### src/rtl/ipram_arbiter.sv
// Two-port arbiter sharing the 1024x32 program SRAM between CPU fetch and the debug/loader port.
// Optional starvation guard for the debug port: define IPRAM_STARVE_GUARD_EN.
//
// state  | meaning
// IDLE   | no read outstanding
// CPU_RD | CPU read issued last cycle, return its byte now
// DBG_RD | debug read issued last cycle, return its byte now
module ipram_arbiter #(
  parameter int STARVE_MAX = 8
) (
  input  logic        clk,
  input  logic        reset,
  input  logic        cpu_req,
  input  logic [11:0] cpu_addr,
  output logic        cpu_gnt,
  output logic [7:0]  cpu_rdata,
  output logic        cpu_rvalid,
  input  logic        dbg_req,
  input  logic        dbg_we,
  input  logic [11:0] dbg_addr,
  input  logic [7:0]  dbg_wdata,
  output logic        dbg_gnt,
  output logic [7:0]  dbg_rdata,
  output logic        dbg_rvalid,
  output logic        ram_csb,
  output logic [3:0]  ram_web,
  output logic [9:0]  ram_addr,
  output logic [31:0] ram_di,
  input  logic [31:0] ram_do
);

  typedef enum logic [1:0] {
    IDLE   = 2'd0,
    CPU_RD = 2'd1,
    DBG_RD = 2'd2
  } state_t;

  state_t      state, state_nxt;
  logic [1:0]  lane_q, lane_nxt;
  logic [7:0]  cpu_rdata_q, dbg_rdata_q;
  logic [7:0]  rd_byte;
  logic        dbg_force;

  if (STARVE_MAX < 1 || STARVE_MAX > 255) begin : g_bad_param
    $error("ipram_arbiter: STARVE_MAX out of range 1..255");
  end

`ifdef IPRAM_STARVE_GUARD_EN
  logic [7:0] starve_cnt;

  assign dbg_force = (starve_cnt == 8'(STARVE_MAX));

  always_ff @(posedge clk) begin
    if (reset) begin
      starve_cnt <= 8'd0;
    end else if (!dbg_req || dbg_gnt) begin
      starve_cnt <= 8'd0;
    end else if (!dbg_force) begin
      starve_cnt <= starve_cnt + 8'd1;
    end
  end
`else
  assign dbg_force = 1'b0;
`endif

  // CPU has priority except when the debug port has waited its maximum
  assign cpu_gnt = !reset && cpu_req && !(dbg_req && dbg_force);
  assign dbg_gnt = !reset && dbg_req && (!cpu_req || dbg_force);

  always_comb begin
    ram_csb  = 1'b1;
    ram_web  = 4'b1111;
    ram_addr = 10'd0;
    ram_di   = 32'd0;
    if (cpu_gnt) begin
      ram_csb  = 1'b0;
      ram_addr = cpu_addr[11:2];
    end else if (dbg_gnt) begin
      ram_csb  = 1'b0;
      ram_addr = dbg_addr[11:2];
      if (dbg_we) begin
        ram_web = ~(4'b1000 >> dbg_addr[1:0]);
        ram_di  = {4{dbg_wdata}};
      end
    end
  end

  always_comb begin
    state_nxt = IDLE;
    lane_nxt  = lane_q;
    if (cpu_gnt) begin
      state_nxt = CPU_RD;
      lane_nxt  = cpu_addr[1:0];
    end else if (dbg_gnt && !dbg_we) begin
      state_nxt = DBG_RD;
      lane_nxt  = dbg_addr[1:0];
    end
  end

  // big-endian lanes: byte 0 sits in bits 31:24
  always_comb begin
    rd_byte = ram_do[31:24];
    case (lane_q)
      2'd0:    rd_byte = ram_do[31:24];
      2'd1:    rd_byte = ram_do[23:16];
      2'd2:    rd_byte = ram_do[15:8];
      default: rd_byte = ram_do[7:0];
    endcase
  end

  // a read outstanding when reset arrives is dropped without a pulse
  assign cpu_rvalid = (state == CPU_RD) && !reset;
  assign dbg_rvalid = (state == DBG_RD) && !reset;
  assign cpu_rdata  = cpu_rvalid ? rd_byte : cpu_rdata_q;
  assign dbg_rdata  = dbg_rvalid ? rd_byte : dbg_rdata_q;

  always_ff @(posedge clk) begin
    if (reset) begin
      state       <= IDLE;
      lane_q      <= 2'd0;
      cpu_rdata_q <= 8'd0;
      dbg_rdata_q <= 8'd0;
    end else begin
      state  <= state_nxt;
      lane_q <= lane_nxt;
      if (cpu_rvalid) cpu_rdata_q <= rd_byte;
      if (dbg_rvalid) dbg_rdata_q <= rd_byte;
    end
  end

endmodule

### config.mk
export PLATFORM = ihp-sg13g2
export DESIGN_NAME = ipram_arbiter
export DESIGN_NICKNAME = d
export VERILOG_FILES = /design/src/rtl/ipram_arbiter.sv
export SDC_FILE = /design/constraint.sdc
export NUM_CORES = 1
export LEC_CHECK = 0
export BUFFER_PORTS_ARGS = -buffer_cell sg13g2_buf_2
export CAP_MARGIN = 10
export CORE_MARGIN = 18
export CORE_UTILIZATION = 47
export CTS_BUF_LIST = sg13g2_buf_2 sg13g2_buf_4 sg13g2_buf_8
export CTS_CLUSTER_DIAMETER = 150
export DETAILED_ROUTE_END_ITERATION = 7
export PLACE_DENSITY = 0.85
export RECOVER_POWER = 25
export REMOVE_ABC_BUFFERS = 1
export SLEW_MARGIN = 20
export SYNTH_ARGS = -nofsm -noshare
export SYNTH_HDL_FRONTEND = slang
export SYNTH_SLANG_ARGS = --single-unit
### constraint.sdc
create_clock -name clk -period 1.8 [get_ports clk]
set_input_delay 0.18 -clock clk [delete_from_list [all_inputs] [get_ports clk]]
set_output_delay 0.18 -clock clk [all_outputs]
set_load 0.005 [all_outputs]
### ihp-sg13g2_excerpts/config.mk
# Some lines of ihp-sg13g2/config.mk
# A value set with ?= is a default, which the design's own settings replace.
export DONT_USE_CELLS += \
sg13g2_lgcp_1 \
sg13g2_sighold \
sg13g2_slgcp_1 \
sg13g2_dfrbp_2
export CORE_MARGIN ?= 17.5
export PLACE_DENSITY ?= 0.65
export MIN_ROUTING_LAYER    ?= Metal2
export MAX_ROUTING_LAYER    ?= Metal5
### ihp-sg13g2_excerpts/tech.lef
# Some lines of ihp-sg13g2/lef/sg13g2_tech.lef
LAYER Metal1
  TYPE ROUTING ;
  DIRECTION HORIZONTAL ;
  PITCH 0.42 ;
  WIDTH 0.16 ;
END Metal1
LAYER Metal2
  TYPE ROUTING ;
  DIRECTION VERTICAL ;
  PITCH 0.48 ;
  WIDTH 0.20 ;
END Metal2
LAYER Metal3
  TYPE ROUTING ;
  DIRECTION HORIZONTAL ;
  PITCH 0.42 ;
  WIDTH 0.20 ;
END Metal3
LAYER Metal4
  TYPE ROUTING ;
  DIRECTION VERTICAL ;
  PITCH 0.48 ;
  WIDTH 0.20 ;
END Metal4
LAYER Metal5
  TYPE ROUTING ;
  DIRECTION HORIZONTAL ;
  PITCH 0.42 ;
  WIDTH 0.20 ;
END Metal5
# Some lines of ihp-sg13g2/lef/sg13g2_stdcell.lef
SITE CoreSite
  CLASS CORE ;
  SIZE 0.48 BY 3.78 ;
END CoreSite
### ihp-sg13g2_excerpts/setRC.tcl
# Some lines of ihp-sg13g2/setRC.tcl
# kohm/um and pF/um, for estimates until the routed wires are extracted.
set_layer_rc -layer Metal2 -resistance 2.53519E-03 -capacitance 1.69121E-04
set_layer_rc -layer Metal3 -resistance 1.54329E-03 -capacitance 1.82832E-04
set_layer_rc -layer Metal4 -resistance 6.31424E-04 -capacitance 1.66454E-04
set_layer_rc -layer Metal5 -resistance 6.84051E-04 -capacitance 8.57431E-05
set_wire_rc -signal -resistance 2.07259E-03 -capacitance 1.73072E-04
set_wire_rc -clock -resistance 2.48603E-03 -capacitance 1.44812E-04
### ihp-sg13g2_excerpts/cells.lib
/* Excerpt of the cell library that the flow read, with its values unchanged. It holds, for a
   selection of cell families, the type with the most instances after synthesis (run 1). It also
   covers part of the worst setup path after synthesis (run 1). Some of that path's arcs have their
   delay table, with only the index points near the path's slews and loads. Other cells, attributes
   and tables are omitted. */
/* ihp-sg13g2/lib/sg13g2_stdcell_typ_1p20V_25C.lib */
library (sg13g2_stdcell_typ_1p20V_25C) {
  delay_model : table_lookup;
  capacitive_load_unit (1,pf);
  leakage_power_unit : "1pW";
  time_unit : "1ns";
  voltage_unit : "1V";
  nom_temperature : 25;
  nom_voltage : 1.2;
  operating_conditions (sg13g2_stdcell_typ_1p20V_25C) {
    process : 1;
    temperature : 25;
    voltage : 1.2;
  }
  lu_table_template (TIMING_DELAY_7x7ds1) {
    variable_1 : input_net_transition;
    variable_2 : total_output_net_capacitance;
  }
  cell (sg13g2_and2_1) {
    area : 9.072;
    cell_leakage_power : 137.61;
    pin (X) {
      direction : "output";
      function : "(A*B)";
      max_capacitance : 0.3;
      timing () {
        related_pin : "B";
        timing_sense : positive_unate;
        timing_type : combinational;
        cell_rise (TIMING_DELAY_7x7ds1) {
          index_1 ("0.0186, 0.0966");
          index_2 ("0.001, 0.0234");
          values ( \
            "0.0708644, 0.139707", \
            "0.101782, 0.171414" \
          );
        }
      }
    }
    pin (A) {
      direction : "input";
      capacitance : 0.00254256;
    }
    pin (B) {
      direction : "input";
      capacitance : 0.00253612;
    }
  }
  cell (sg13g2_buf_1) {
    area : 7.2576;
    cell_leakage_power : 110.317;
    pin (X) {
      direction : "output";
      function : "A";
      max_capacitance : 0.3;
      timing () {
        related_pin : "A";
        timing_sense : positive_unate;
        timing_type : combinational;
        cell_rise (TIMING_DELAY_7x7ds1) {
          index_1 ("0.0186, 0.0966");
          index_2 ("0.001, 0.0234");
          values ( \
            "0.0497009, 0.115315", \
            "0.0829743, 0.149228" \
          );
        }
      }
    }
    pin (A) {
      direction : "input";
      capacitance : 0.00226339;
    }
  }
  cell (sg13g2_buf_8) {
    area : 23.5872;
    pin (X) {
      direction : "output";
      function : "A";
      max_capacitance : 2.4;
      timing () {
        related_pin : "A";
        timing_sense : positive_unate;
        timing_type : combinational;
        cell_rise (TIMING_DELAY_7x7ds1) {
          index_1 ("0.174, 0.3294, 0.6408");
          index_2 ("0.001, 0.1872");
          values ( \
            "0.118276, 0.194256", \
            "0.153844, 0.234287", \
            "0.202884, 0.292883" \
          );
        }
        cell_fall (TIMING_DELAY_7x7ds1) {
          index_1 ("0.0186, 0.0966");
          index_2 ("0.001, 0.1872, 0.312");
          values ( \
            "0.0630408, 0.128584, 0.164302", \
            "0.100198, 0.166951, 0.202729" \
          );
        }
      }
    }
    pin (A) {
      direction : "input";
      capacitance : 0.00856578;
    }
  }
  cell (sg13g2_dfrbpq_1) {
    area : 48.9888;
    cell_leakage_power : 510.516;
    pin (Q) {
      direction : "output";
      function : "IQ";
      max_capacitance : 0.3;
    }
    pin (CLK) {
      direction : "input";
      capacitance : 0.00276968;
    }
    pin (D) {
      direction : "input";
      capacitance : 0.00141962;
    }
    pin (RESET_B) {
      direction : "input";
      capacitance : 0.00508666;
    }
    ff (IQ,IQN) {
      clear : "RESET_B'";
      clocked_on : "CLK";
      next_state : "D";
    }
  }
  cell (sg13g2_nor4_2) {
    area : 21.7728;
    pin (Y) {
      direction : "output";
      function : "!(A+B+C+D)";
      max_capacitance : 0.6;
      timing () {
        related_pin : "B";
        timing_sense : negative_unate;
        timing_type : combinational;
        cell_rise (TIMING_DELAY_7x7ds1) {
          index_1 ("0.0186, 0.0966, 0.174");
          index_2 ("0.001, 0.0468, 0.078");
          values ( \
            "0.106402, 0.381209, 0.565723", \
            "0.131772, 0.407908, 0.592791", \
            "0.148284, 0.429142, 0.614416" \
          );
        }
      }
    }
    pin (A) {
      direction : "input";
      capacitance : 0.00575888;
    }
    pin (B) {
      direction : "input";
      capacitance : 0.00571716;
    }
    pin (C) {
      direction : "input";
      capacitance : 0.00567206;
    }
    pin (D) {
      direction : "input";
      capacitance : 0.00553397;
    }
  }
  cell (sg13g2_o21ai_1) {
    area : 9.072;
    cell_leakage_power : 126.64;
    pin (Y) {
      direction : "output";
      function : "!((A1+A2)*B1)";
      max_capacitance : 0.3;
    }
    pin (A1) {
      direction : "input";
      capacitance : 0.00337155;
    }
    pin (A2) {
      direction : "input";
      capacitance : 0.0033406;
    }
    pin (B1) {
      direction : "input";
      capacitance : 0.00320963;
    }
  }
}
## Use of the excerpt's cells after synthesis (run 1)

Instances and area:

| cell | count | area of all instances (µm²) |
|---|---|---|
| o21ai_1 | 35 | 317.5 |
| buf_1 | 24 | 174.2 |
| and2_1 | 21 | 190.5 |
| dfrbpq_1 | 20 | 979.8 |
| buf_8 | 5 | 117.9 |
| nor4_2 | 1 | 21.8 |
| other types (17) | 82 | 1034.2 |
| total | 188 | 2835.9 |

## Slew, load and delay along the worst setup path after synthesis (run 1)

Ideal clock, no wire load.

| launch | value |
|---|---|
| path kind | input to output |
| input arrival | 0.1800 ns |

Arcs:

| cell | arc | edges | slew at the input (ns) | load capacitance (pF) | cell delay (ns) | output arrival (ns) |
|---|---|---|---|---|---|---|
| buf_8 | A -> X | fall -> fall | 0.0000 | 0.0333 | 0.0655 | 0.2455 |
| nor4_2 | B -> Y | fall -> rise | 0.0274 | 0.0139 | 0.1866 | 0.4321 |
| buf_8 | A -> X | rise -> rise | 0.1770 | 0.0280 | 0.1300 | 0.5621 |
| and2_1 | B -> X | rise -> rise | 0.0347 | 0.0119 | 0.1108 | 0.6729 |
| buf_1 | A -> X | rise -> rise | 0.0609 | 0.0050 | 0.0795 | 0.7524 |

| end of the path | value |
|---|---|
| data arrival time | 0.7524 ns |
| required time | 1.6200 ns |
| path slack | 0.8676 ns |

==> results of run 1 <==
## state kept, by name, indices dropped and copies added, names as in the netlist
name,flops
cpu_rdata_q,8
dbg_rdata_q,8
lane_q,2
state,2
## power groups by stage
stage | clock network [W] | logic, W | registers, W
after floorplan | 0 | 0.0000903 | 0.000639
after global placement | 0 | 0.000200 | 0.000638
after detailed placement | 0 | 0.000205 | 0.000639
after CTS | 0.000199 | 0.000206 | 0.000632
after global routing | 0.000216 | 0.000222 | 0.000633
final | 0.000194 | 0.000203 | 0.000632
## critical path, stage by stage, from the launching register on
cell and delay [ns]:
dfrbpq_1 0.37, buf_1 0.20, mux4_1 0.27, nand3_1 0.07
o21ai_1 0.06, buf_2 0.08
## cell usage after synthesis (2+ instances only)
master,n,area (sq um)
o21ai_1,35,318
buf_1,24,174
and2_1,21,191
dfrbpq_1,20,980
inv_1,19,103
nand3_1,18,163
a21o_1,10,127
mux4_1,8,305
buf_2,5,45.4
buf_8,5,118
nand3b_1,4,50.8
nor2b_1,4,36.3
a21oi_1,2,18.1
buf_4,2,29.0
mux2_2,2,39.9
or2_1,2,18.1
## routing by layer
layer	GRT usage	vias up	wire, microns
Metal5	0	-	0
Metal4	0.00904	0	200
Metal3	0.173	21	4620
Metal2	0.188	709	3590
Metal1	-	889	-
## worst min-delay path by stage
stage                     end  slack (ns)  cells after the start
6_report            lane_q[0]        0.19                      2
5_1_grt              state[1]        0.20                      3
4_1_cts             lane_q[1]        0.16                      2
3_5_place_dp   cpu_rdata_q[6]        0.30                      2
3_3_place_gp   dbg_rdata_q[7]        0.30                      2
2_1_floorplan       lane_q[0]        0.23                      1
## metrics by stage
step	hold WS [ns]	instances	total power, W	setup WS, ns	instance area (sq um)
3_5_place_dp	0.300	318	0.000844	0.586	3880
5_1_grt	0.202	323	0.00107	0.281	3910
2_1_floorplan	0.233	170	0.000730	0.843	2560
3_3_place_gp	0.296	318	0.000839	0.631	3880
6_report	0.194	323	0.00103	0.377	3910
4_1_cts	0.160	323	0.00104	0.364	3950
## layout make-up
class / count / area [sq um]
fill: 325 / 1940
multi-input combinational: 110 / 1310
timing repair buffer: 148 / 1290
sequential: 20 / 980
tie: 20 / 145
inverter: 20 / 111
clock buffer: 5 / 72.6
## cell families (layout without fill, tap and decap cells)
kind of cell,Yosys count,after routing
buf+inv,57,173
simple gates,53,53
compound gates,47,47
flops,20,20
mux,10,10
other cells,1,20
==> reports/metrics.cfg, run 1 <==
[worst_setup_path]
worstRegToRegCells = 4
worst_ep_required_time_ns = 1.62
r2r-start = lane_q[0]
r2r_setup_slack_ns = 0.71
worstSetupStartpointType = flip-flop
cp.arrival_ns = 1.24
cp_max_fo = 8
crit_path_end_kind = output port
path_class = reg2out
worstSetupEndpoint = cpu_rdata[1]
r2r-end = dbg_rdata_q[1]
startpoint = lane_q[0]

[timing]
slew_headroom = 0.861
finalCriticalPeriod_ns = 1.42
drv_fanout = 0
finalCritPeriodShare = 0.791
finalHoldViolations = 0
fin_tns_setup_ns = 0
slew_viol_final = 0
setup_viol = 0
worst_clock_skew_ns = 0.00202
rsz0062_at_grt = false
max_clock_freq_ghz = 0.703
tightest_slew_ns = 0.350

[floorplan]
rows = 20
pin_count = 136
taps = 0
die_x_microns = 114
core_sq_um = 5840
initial_core_util = 0.485
die_h_microns = 114
die_area_sq_um = 12900

[pwr]
power.share.sequential = 0.614
power_frac_comb = 0.197
powerDensity_nw_per_um2 = 264
ir_drop_mv = 2.77
swShare = 0.184
p_int_w = 0.000840
leakagePower_nw = 141
p_switching_w = 0.000190
clkPwrFrac = 0.189

[hold_path]
hp-start = reset
worstHoldPathType = in2reg

[finish]
antenna_cells = 0
mostFrequentLayoutCells = 119 x buf_2, 35 x o21ai_1, 29 x buf_1, 21 x and2_1
syn_to_final_growth_pct = 37.7
fin_nets = 394
final_core_util = 0.669
final_common_cell = buf_2
layout-drive-gt1-share = 0.396

[drt]
drt_iter0_markers = 102
routed_wl_microns = 8400
drcViolationCount = 0
ant_nets = 0
num_vias = 1619
vias_per_cell = 5.01
wl_per_cell_microns = 26.0
firstDrtPassIters = 4

[synth]
synth_mux_area_frac = 0.122
yosysWarnings = 1
syn_avg_cell_area_sq_um = 15.1
synth_xor_area_frac = 0
synth_area_sq_um = 2840
synth_compound_area_frac = 0.163
ys_ff_latch = 20
synthFlopType = dfrbpq_1
synth_comb_area_leader = buffers and inverters
seq_area_frac_synth = 0.345
ys_types = 23
syn_inst = 188
yosys.area_share.simple = 0.183

[clock_tree]
h-tree-depth = 2
cts_buffer_depth = 2
cts_setup_buffers = 0
cts_root_buf = buf_4
post_cts_resized = 0
cts_buffers = 5
insertion_delay_ns = 0.19
cts_tree = built
hold_buffers = 0
cts_num_sinks = 20
cts.clk_slew.worst_paths_ns = 0.04

[placed_design]
gp_congestion = 0.650
dp_hpwl_microns = 7530
port-buffer-count = 135

[global_routing]
grt_pass1_vias = 1860
grt_use_total = 0.0921
antenna_found_initial = 0
overflow = 0
grt_max_degree = 9
grt_pass1_wl_microns = 12700

[status]
run_status = finished, final reports clean

[run]
max_cap_violations = 0

No activity file was read; power rests on OpenSTA's default activity.
==> run 2, diff against run 1 <==
--- a/config.mk
+++ b/config.mk
@@ -8,11 +8,11 @@
 export BUFFER_PORTS_ARGS = -buffer_cell sg13g2_buf_2
 export CAP_MARGIN = 10
 export CORE_MARGIN = 18
-export CORE_UTILIZATION = 47
+export CORE_UTILIZATION = 43
 export CTS_BUF_LIST = sg13g2_buf_2 sg13g2_buf_4 sg13g2_buf_8
 export CTS_CLUSTER_DIAMETER = 150
 export DETAILED_ROUTE_END_ITERATION = 7
-export PLACE_DENSITY = 0.85
+export PLACE_DENSITY = 0.79
 export RECOVER_POWER = 25
 export REMOVE_ABC_BUFFERS = 1
 export SLEW_MARGIN = 20
==> constraint.sdc (replaced) <==
create_clock -name clk -period 1.4 [get_ports clk]
set_input_delay 0.14 -clock clk [delete_from_list [all_inputs] [get_ports clk]]
set_output_delay 0.14 -clock clk [all_outputs]
set_load 0.005 [all_outputs]
==> reports/metrics.cfg, run 2 (same netlist as run 1, synthesis figures left out) <==
[drt]
ant_nets = 0
vias_per_cell = 4.93
num_vias = 1594
drcViolationCount = 0
wl_per_cell_microns = 25.6
drt_iter0_markers = 54
routed_wl_microns = 8260
firstDrtPassIters = 4

[timing]
finalCriticalPeriod_ns = 1.28
drv_fanout = 0
worst_clock_skew_ns = 0.00398
fin_tns_setup_ns = 0
finalCritPeriodShare = 0.912
setup_viol = 0
slew_viol_final = 0
finalHoldViolations = 0
tightest_slew_ns = 0.338
max_clock_freq_ghz = 0.783
rsz0062_at_grt = false
slew_headroom = 0.865

[clock_tree]
cts_buffers = 5
cts_buffer_depth = 2
h-tree-depth = 2
cts_num_sinks = 20
hold_buffers = 0
cts_tree = built
post_cts_resized = 0
insertion_delay_ns = 0.19
cts_setup_buffers = 0
cts_root_buf = buf_4
cts.clk_slew.worst_paths_ns = 0.04

[floorplan]
die_x_microns = 117
core_sq_um = 6400
initial_core_util = 0.443
pin_count = 136
die_area_sq_um = 13700
taps = 0
die_h_microns = 117
rows = 21

[pwr]
powerDensity_nw_per_um2 = 338
leakagePower_nw = 179
ir_drop_mv = 3.05

[global_routing]
grt_pass1_wl_microns = 12200
grt_util_metal3 = 0.158
antenna_found_initial = 0
grt_max_degree = 9
grtUsagemetal4 = 0
overflow = 0
grt_use_total = 0.0832
use_metal2 = 0.176
grt_pass1_vias = 1732
grt_busiest_layer = Metal2

[finish]
layout-drive-gt1-share = 0.396
multi_input_area_sq_um = 1310
fillers = 365
mostFrequentLayoutCells = 120 x buf_2, 35 x o21ai_1, 28 x buf_1, 21 x and2_1
antenna_cells = 0
final_common_cell = buf_2
reg_top3 = cpu_rdata_q x8, dbg_rdata_q x8
syn_to_final_growth_pct = 37.7
seqCellArea_sq_um = 980
fin_nets = 394
fin_area_sq_um = 3910

[worst_setup_path]
r2r-start = lane_q[1]
cp_num_buf_inv = 2
startpoint = lane_q[1]
crit_path_end_kind = output port
cp_cell_sequence = buf_1 -> mux4_1 -> nand3_1 -> o21ai_1 -> buf_2
path_class = reg2out
cpPeakStageDelay_ns = 0.29
worstSetupStartpointType = flip-flop
cp.arrival_ns = 1.14
cp_max_fo = 6
r2r_setup_slack_ns = 0.42
slowest_stage = dfrbpq_1
worst_ep_required_time_ns = 1.26
critPathTopFamily = buffers and inverters

[hold_path]
worstHoldPathType = in2reg
hp-start = reset

[placed_design]
dp_hpwl_microns = 7380
placed_cell_area_sq_um = 3880
port-buffer-count = 135
gp_congestion = 0.648

[run]
max_cap_violations = 0

[status]
run_status = finished, final reports clean

==> run 2: final cells by class <==
cell class                 count  area share
timing repair buffer         148       0.331
inverter                      20      0.0279
tie                           20      0.0372
multi-input combinational    110       0.335
clock buffer                   5      0.0186
sequential                    20       0.251
==> run 2: per-layer routing <==
metal	up-vias	wire length, microns	share of wire
Metal5	-	0	0
Metal4	0	122	0.015
Metal3	26	4690	0.57
Metal2	683	3450	0.42
Metal1	885	-	-
==> run 2: worst reg2reg max path: cells and delay by family (launching register included) <==
family	cells	stage delay, ns
compound gates	1	0.07
simple gates	1	0.14
buf+inv	1	0.20
flops	1	0.29
mux	1	0.14
==> run 2: through the flow <==
stage          cells  setup slack (ns)  power (W)  hold WS [ns]  utilization
4_1_cts          323             0.126    0.00133        0.0900        0.618
3_5_place_dp     318             0.303    0.00108         0.293        0.607
2_1_floorplan    170             0.483   0.000938         0.193            -
3_3_place_gp     318             0.313    0.00108         0.285        0.607
5_1_grt          323            0.0276    0.00138         0.122        0.610
6_report         323             0.123    0.00132         0.121        0.610
==> run 2: worst paths after layout <==
kind	end	cells past startpoint
worst max-delay path	dbg_rdata[3]	5
worst min-delay path	lane_q[1]	2
worst max register to register	dbg_rdata_q[3]	4
worst min register to register	dbg_rdata_q[5]	2
==> run 2: power by group <==
| group | internal (W) | switching (W) |
|---|---|---|
| combinational | 0.000147 | 0.000114 |
| clock | 0.000131 | 0.000118 |
| sequential | 0.000802 | 0.00000769 |
==> run 3, diff against run 2 <==
==> constraint.sdc (replaced) <==
create_clock -name clk -period 1.4 [get_ports clk]
set_input_delay 0.14 -clock clk [delete_from_list [all_inputs] [get_ports clk]]
set_output_delay 0.14 -clock clk [all_outputs]
set_load 0.05 [all_outputs]
==> reports/metrics.cfg, run 3 (same netlist as run 1, synthesis figures left out) <==
[finish]
syn_to_final_growth_pct = 39.5
fin_nets = 396
antenna_cells = 0
layout-drive-gt1-share = 0.431
fillers = 357
reg_top3 = cpu_rdata_q x8, dbg_rdata_q x8
final_common_cell = buf_2
mostFrequentLayoutCells = 129 x buf_2, 35 x o21ai_1, 21 x and2_1

[floorplan]
core_sq_um = 6400
pin_count = 136
die_x_microns = 117
die_h_microns = 117
taps = 0
die_area_sq_um = 13700
rows = 21
initial_core_util = 0.443

[worst_setup_path]
r2r_setup_slack_ns = 0.44
cp.arrival_ns = 1.16
worstSetupStartpointType = flip-flop
path_class = reg2out
cp_cell_sequence = buf_4 -> mux4_1 -> nand3_1 -> o21ai_1 -> buf_2
cp_max_fo = 4
cpPeakStageDelay_ns = 0.26
worst_ep_required_time_ns = 1.26
slowest_stage = dfrbpq_1
crit_path_end_kind = output port

[drt]
routed_wl_microns = 8320
drcViolationCount = 0
num_vias = 1565
wl_per_cell_microns = 25.6
ant_nets = 0
drt_iter0_markers = 94
firstDrtPassIters = 4
vias_per_cell = 4.82

[global_routing]
grt_use_total = 0.0820
grt_max_degree = 9
grt_pass1_vias = 1727
antenna_found_initial = 0
overflow = 0
grt_pass1_wl_microns = 12000

[pwr]
totalPowerFinal_w = 0.00143
powerDensity_nw_per_um2 = 362
leakagePower_nw = 178
ir_drop_mv = 4.23

[clock_tree]
h-tree-depth = 2
cts_buffer_depth = 2
cts_buffers = 5
cts_setup_buffers = 0
insertion_delay_ns = 0.19
cts_root_buf = buf_4
cts.clk_slew.worst_paths_ns = 0.04
cts_num_sinks = 20
cts_tree = built

[timing]
worst_clock_skew_ns = 0.00450
max_clock_freq_ghz = 0.768
finalCritPeriodShare = 0.930
finalCriticalPeriod_ns = 1.30
slew_headroom = 0.891
slew_viol_final = 0
fin_tns_setup_ns = 0
drv_fanout = 0
tightest_slew_ns = 0.273
setup_viol = 0
rsz0062_at_grt = false
finalHoldViolations = 0

[placed_design]
gp_congestion = 0.645
port-buffer-count = 135
dp_hpwl_microns = 7390

[hold_path]
worstHoldPathType = in2reg

[status]
run_status = finished, final reports clean

[run]
max_cap_violations = 0

## run 3: cell count changes in the layout (fill, tap and decap cells not counted)
| cell | before | now |
|---|---|---|
| inv_2 | 0 | 1 |
| buf_2 | 120 | 129 |
| inv_1 | 20 | 19 |
| nor4_1 | 1 | 0 |
| nor4_2 | 0 | 1 |
| buf_1 | 28 | 20 |
| buf_4 | 5 | 6 |
## run 3: repair_timing
item                                    4_1_cts  5_1_grt
gates resized for setup                       0        3
hold endpoints to repair                      0        0
endpoints found under the setup margin        0        7
hold buffers                                  0        0
## run 3: stage by stage
step	cells	setup WS, ns	cell area [sq um]	util	hold WS (ns)
after floorplan	170	0.0854	2560	-	0.193
after global placement	320	0.250	3900	0.609	0.295
after detailed placement	320	0.239	3900	0.609	0.297
after CTS	325	0.0210	3970	0.620	0.159
after global routing	325	0.0180	3960	0.618	0.168
final	325	0.0977	3960	0.618	0.165
## run 3: critical path: cells and delay by family, from the launching register on
kind	cells	cell delay, ns
mux	1	0.18
flops	1	0.26
buf+inv	2	0.34
simple gates	1	0.13
compound gates	1	0.07
## run 3: final cells by class
type / instances / area [sq um] / share of cell area
Clock buffer: 5 / 72.6 / 0.0183
Inverter: 20 / 111 / 0.0280
Multi-Input combinational cell: 110 / 1320 / 0.333
Sequential cell: 20 / 980 / 0.248
Tie cell: 20 / 145 / 0.0367
Timing Repair Buffer: 150 / 1330 / 0.336
## run 3: per-layer routing
metal   track usage  routed length, microns  share of wire
Metal2        0.169                    3530           0.42
Metal3        0.159                    4740           0.57
Metal4            0                      42         0.0050
Metal5            0                       0              0
## run 3: worst paths after layout
check                 start             end  cells past startpoint
max               lane_q[0]    dbg_rdata[3]                      5
min                  dbg_we        state[1]                      3
max reg2reg       lane_q[0]  dbg_rdata_q[3]                      4
min reg2reg  cpu_rdata_q[5]  cpu_rdata_q[5]                      2
## run 3: power breakdown
| group | switching, W | internal [W] |
|---|---|---|
| clock | 0.000122 | 0.000131 |
| combinational | 0.000218 | 0.000152 |
| sequential | 0.00000869 | 0.000802 |
| total | 0.000348 | 0.00108 |
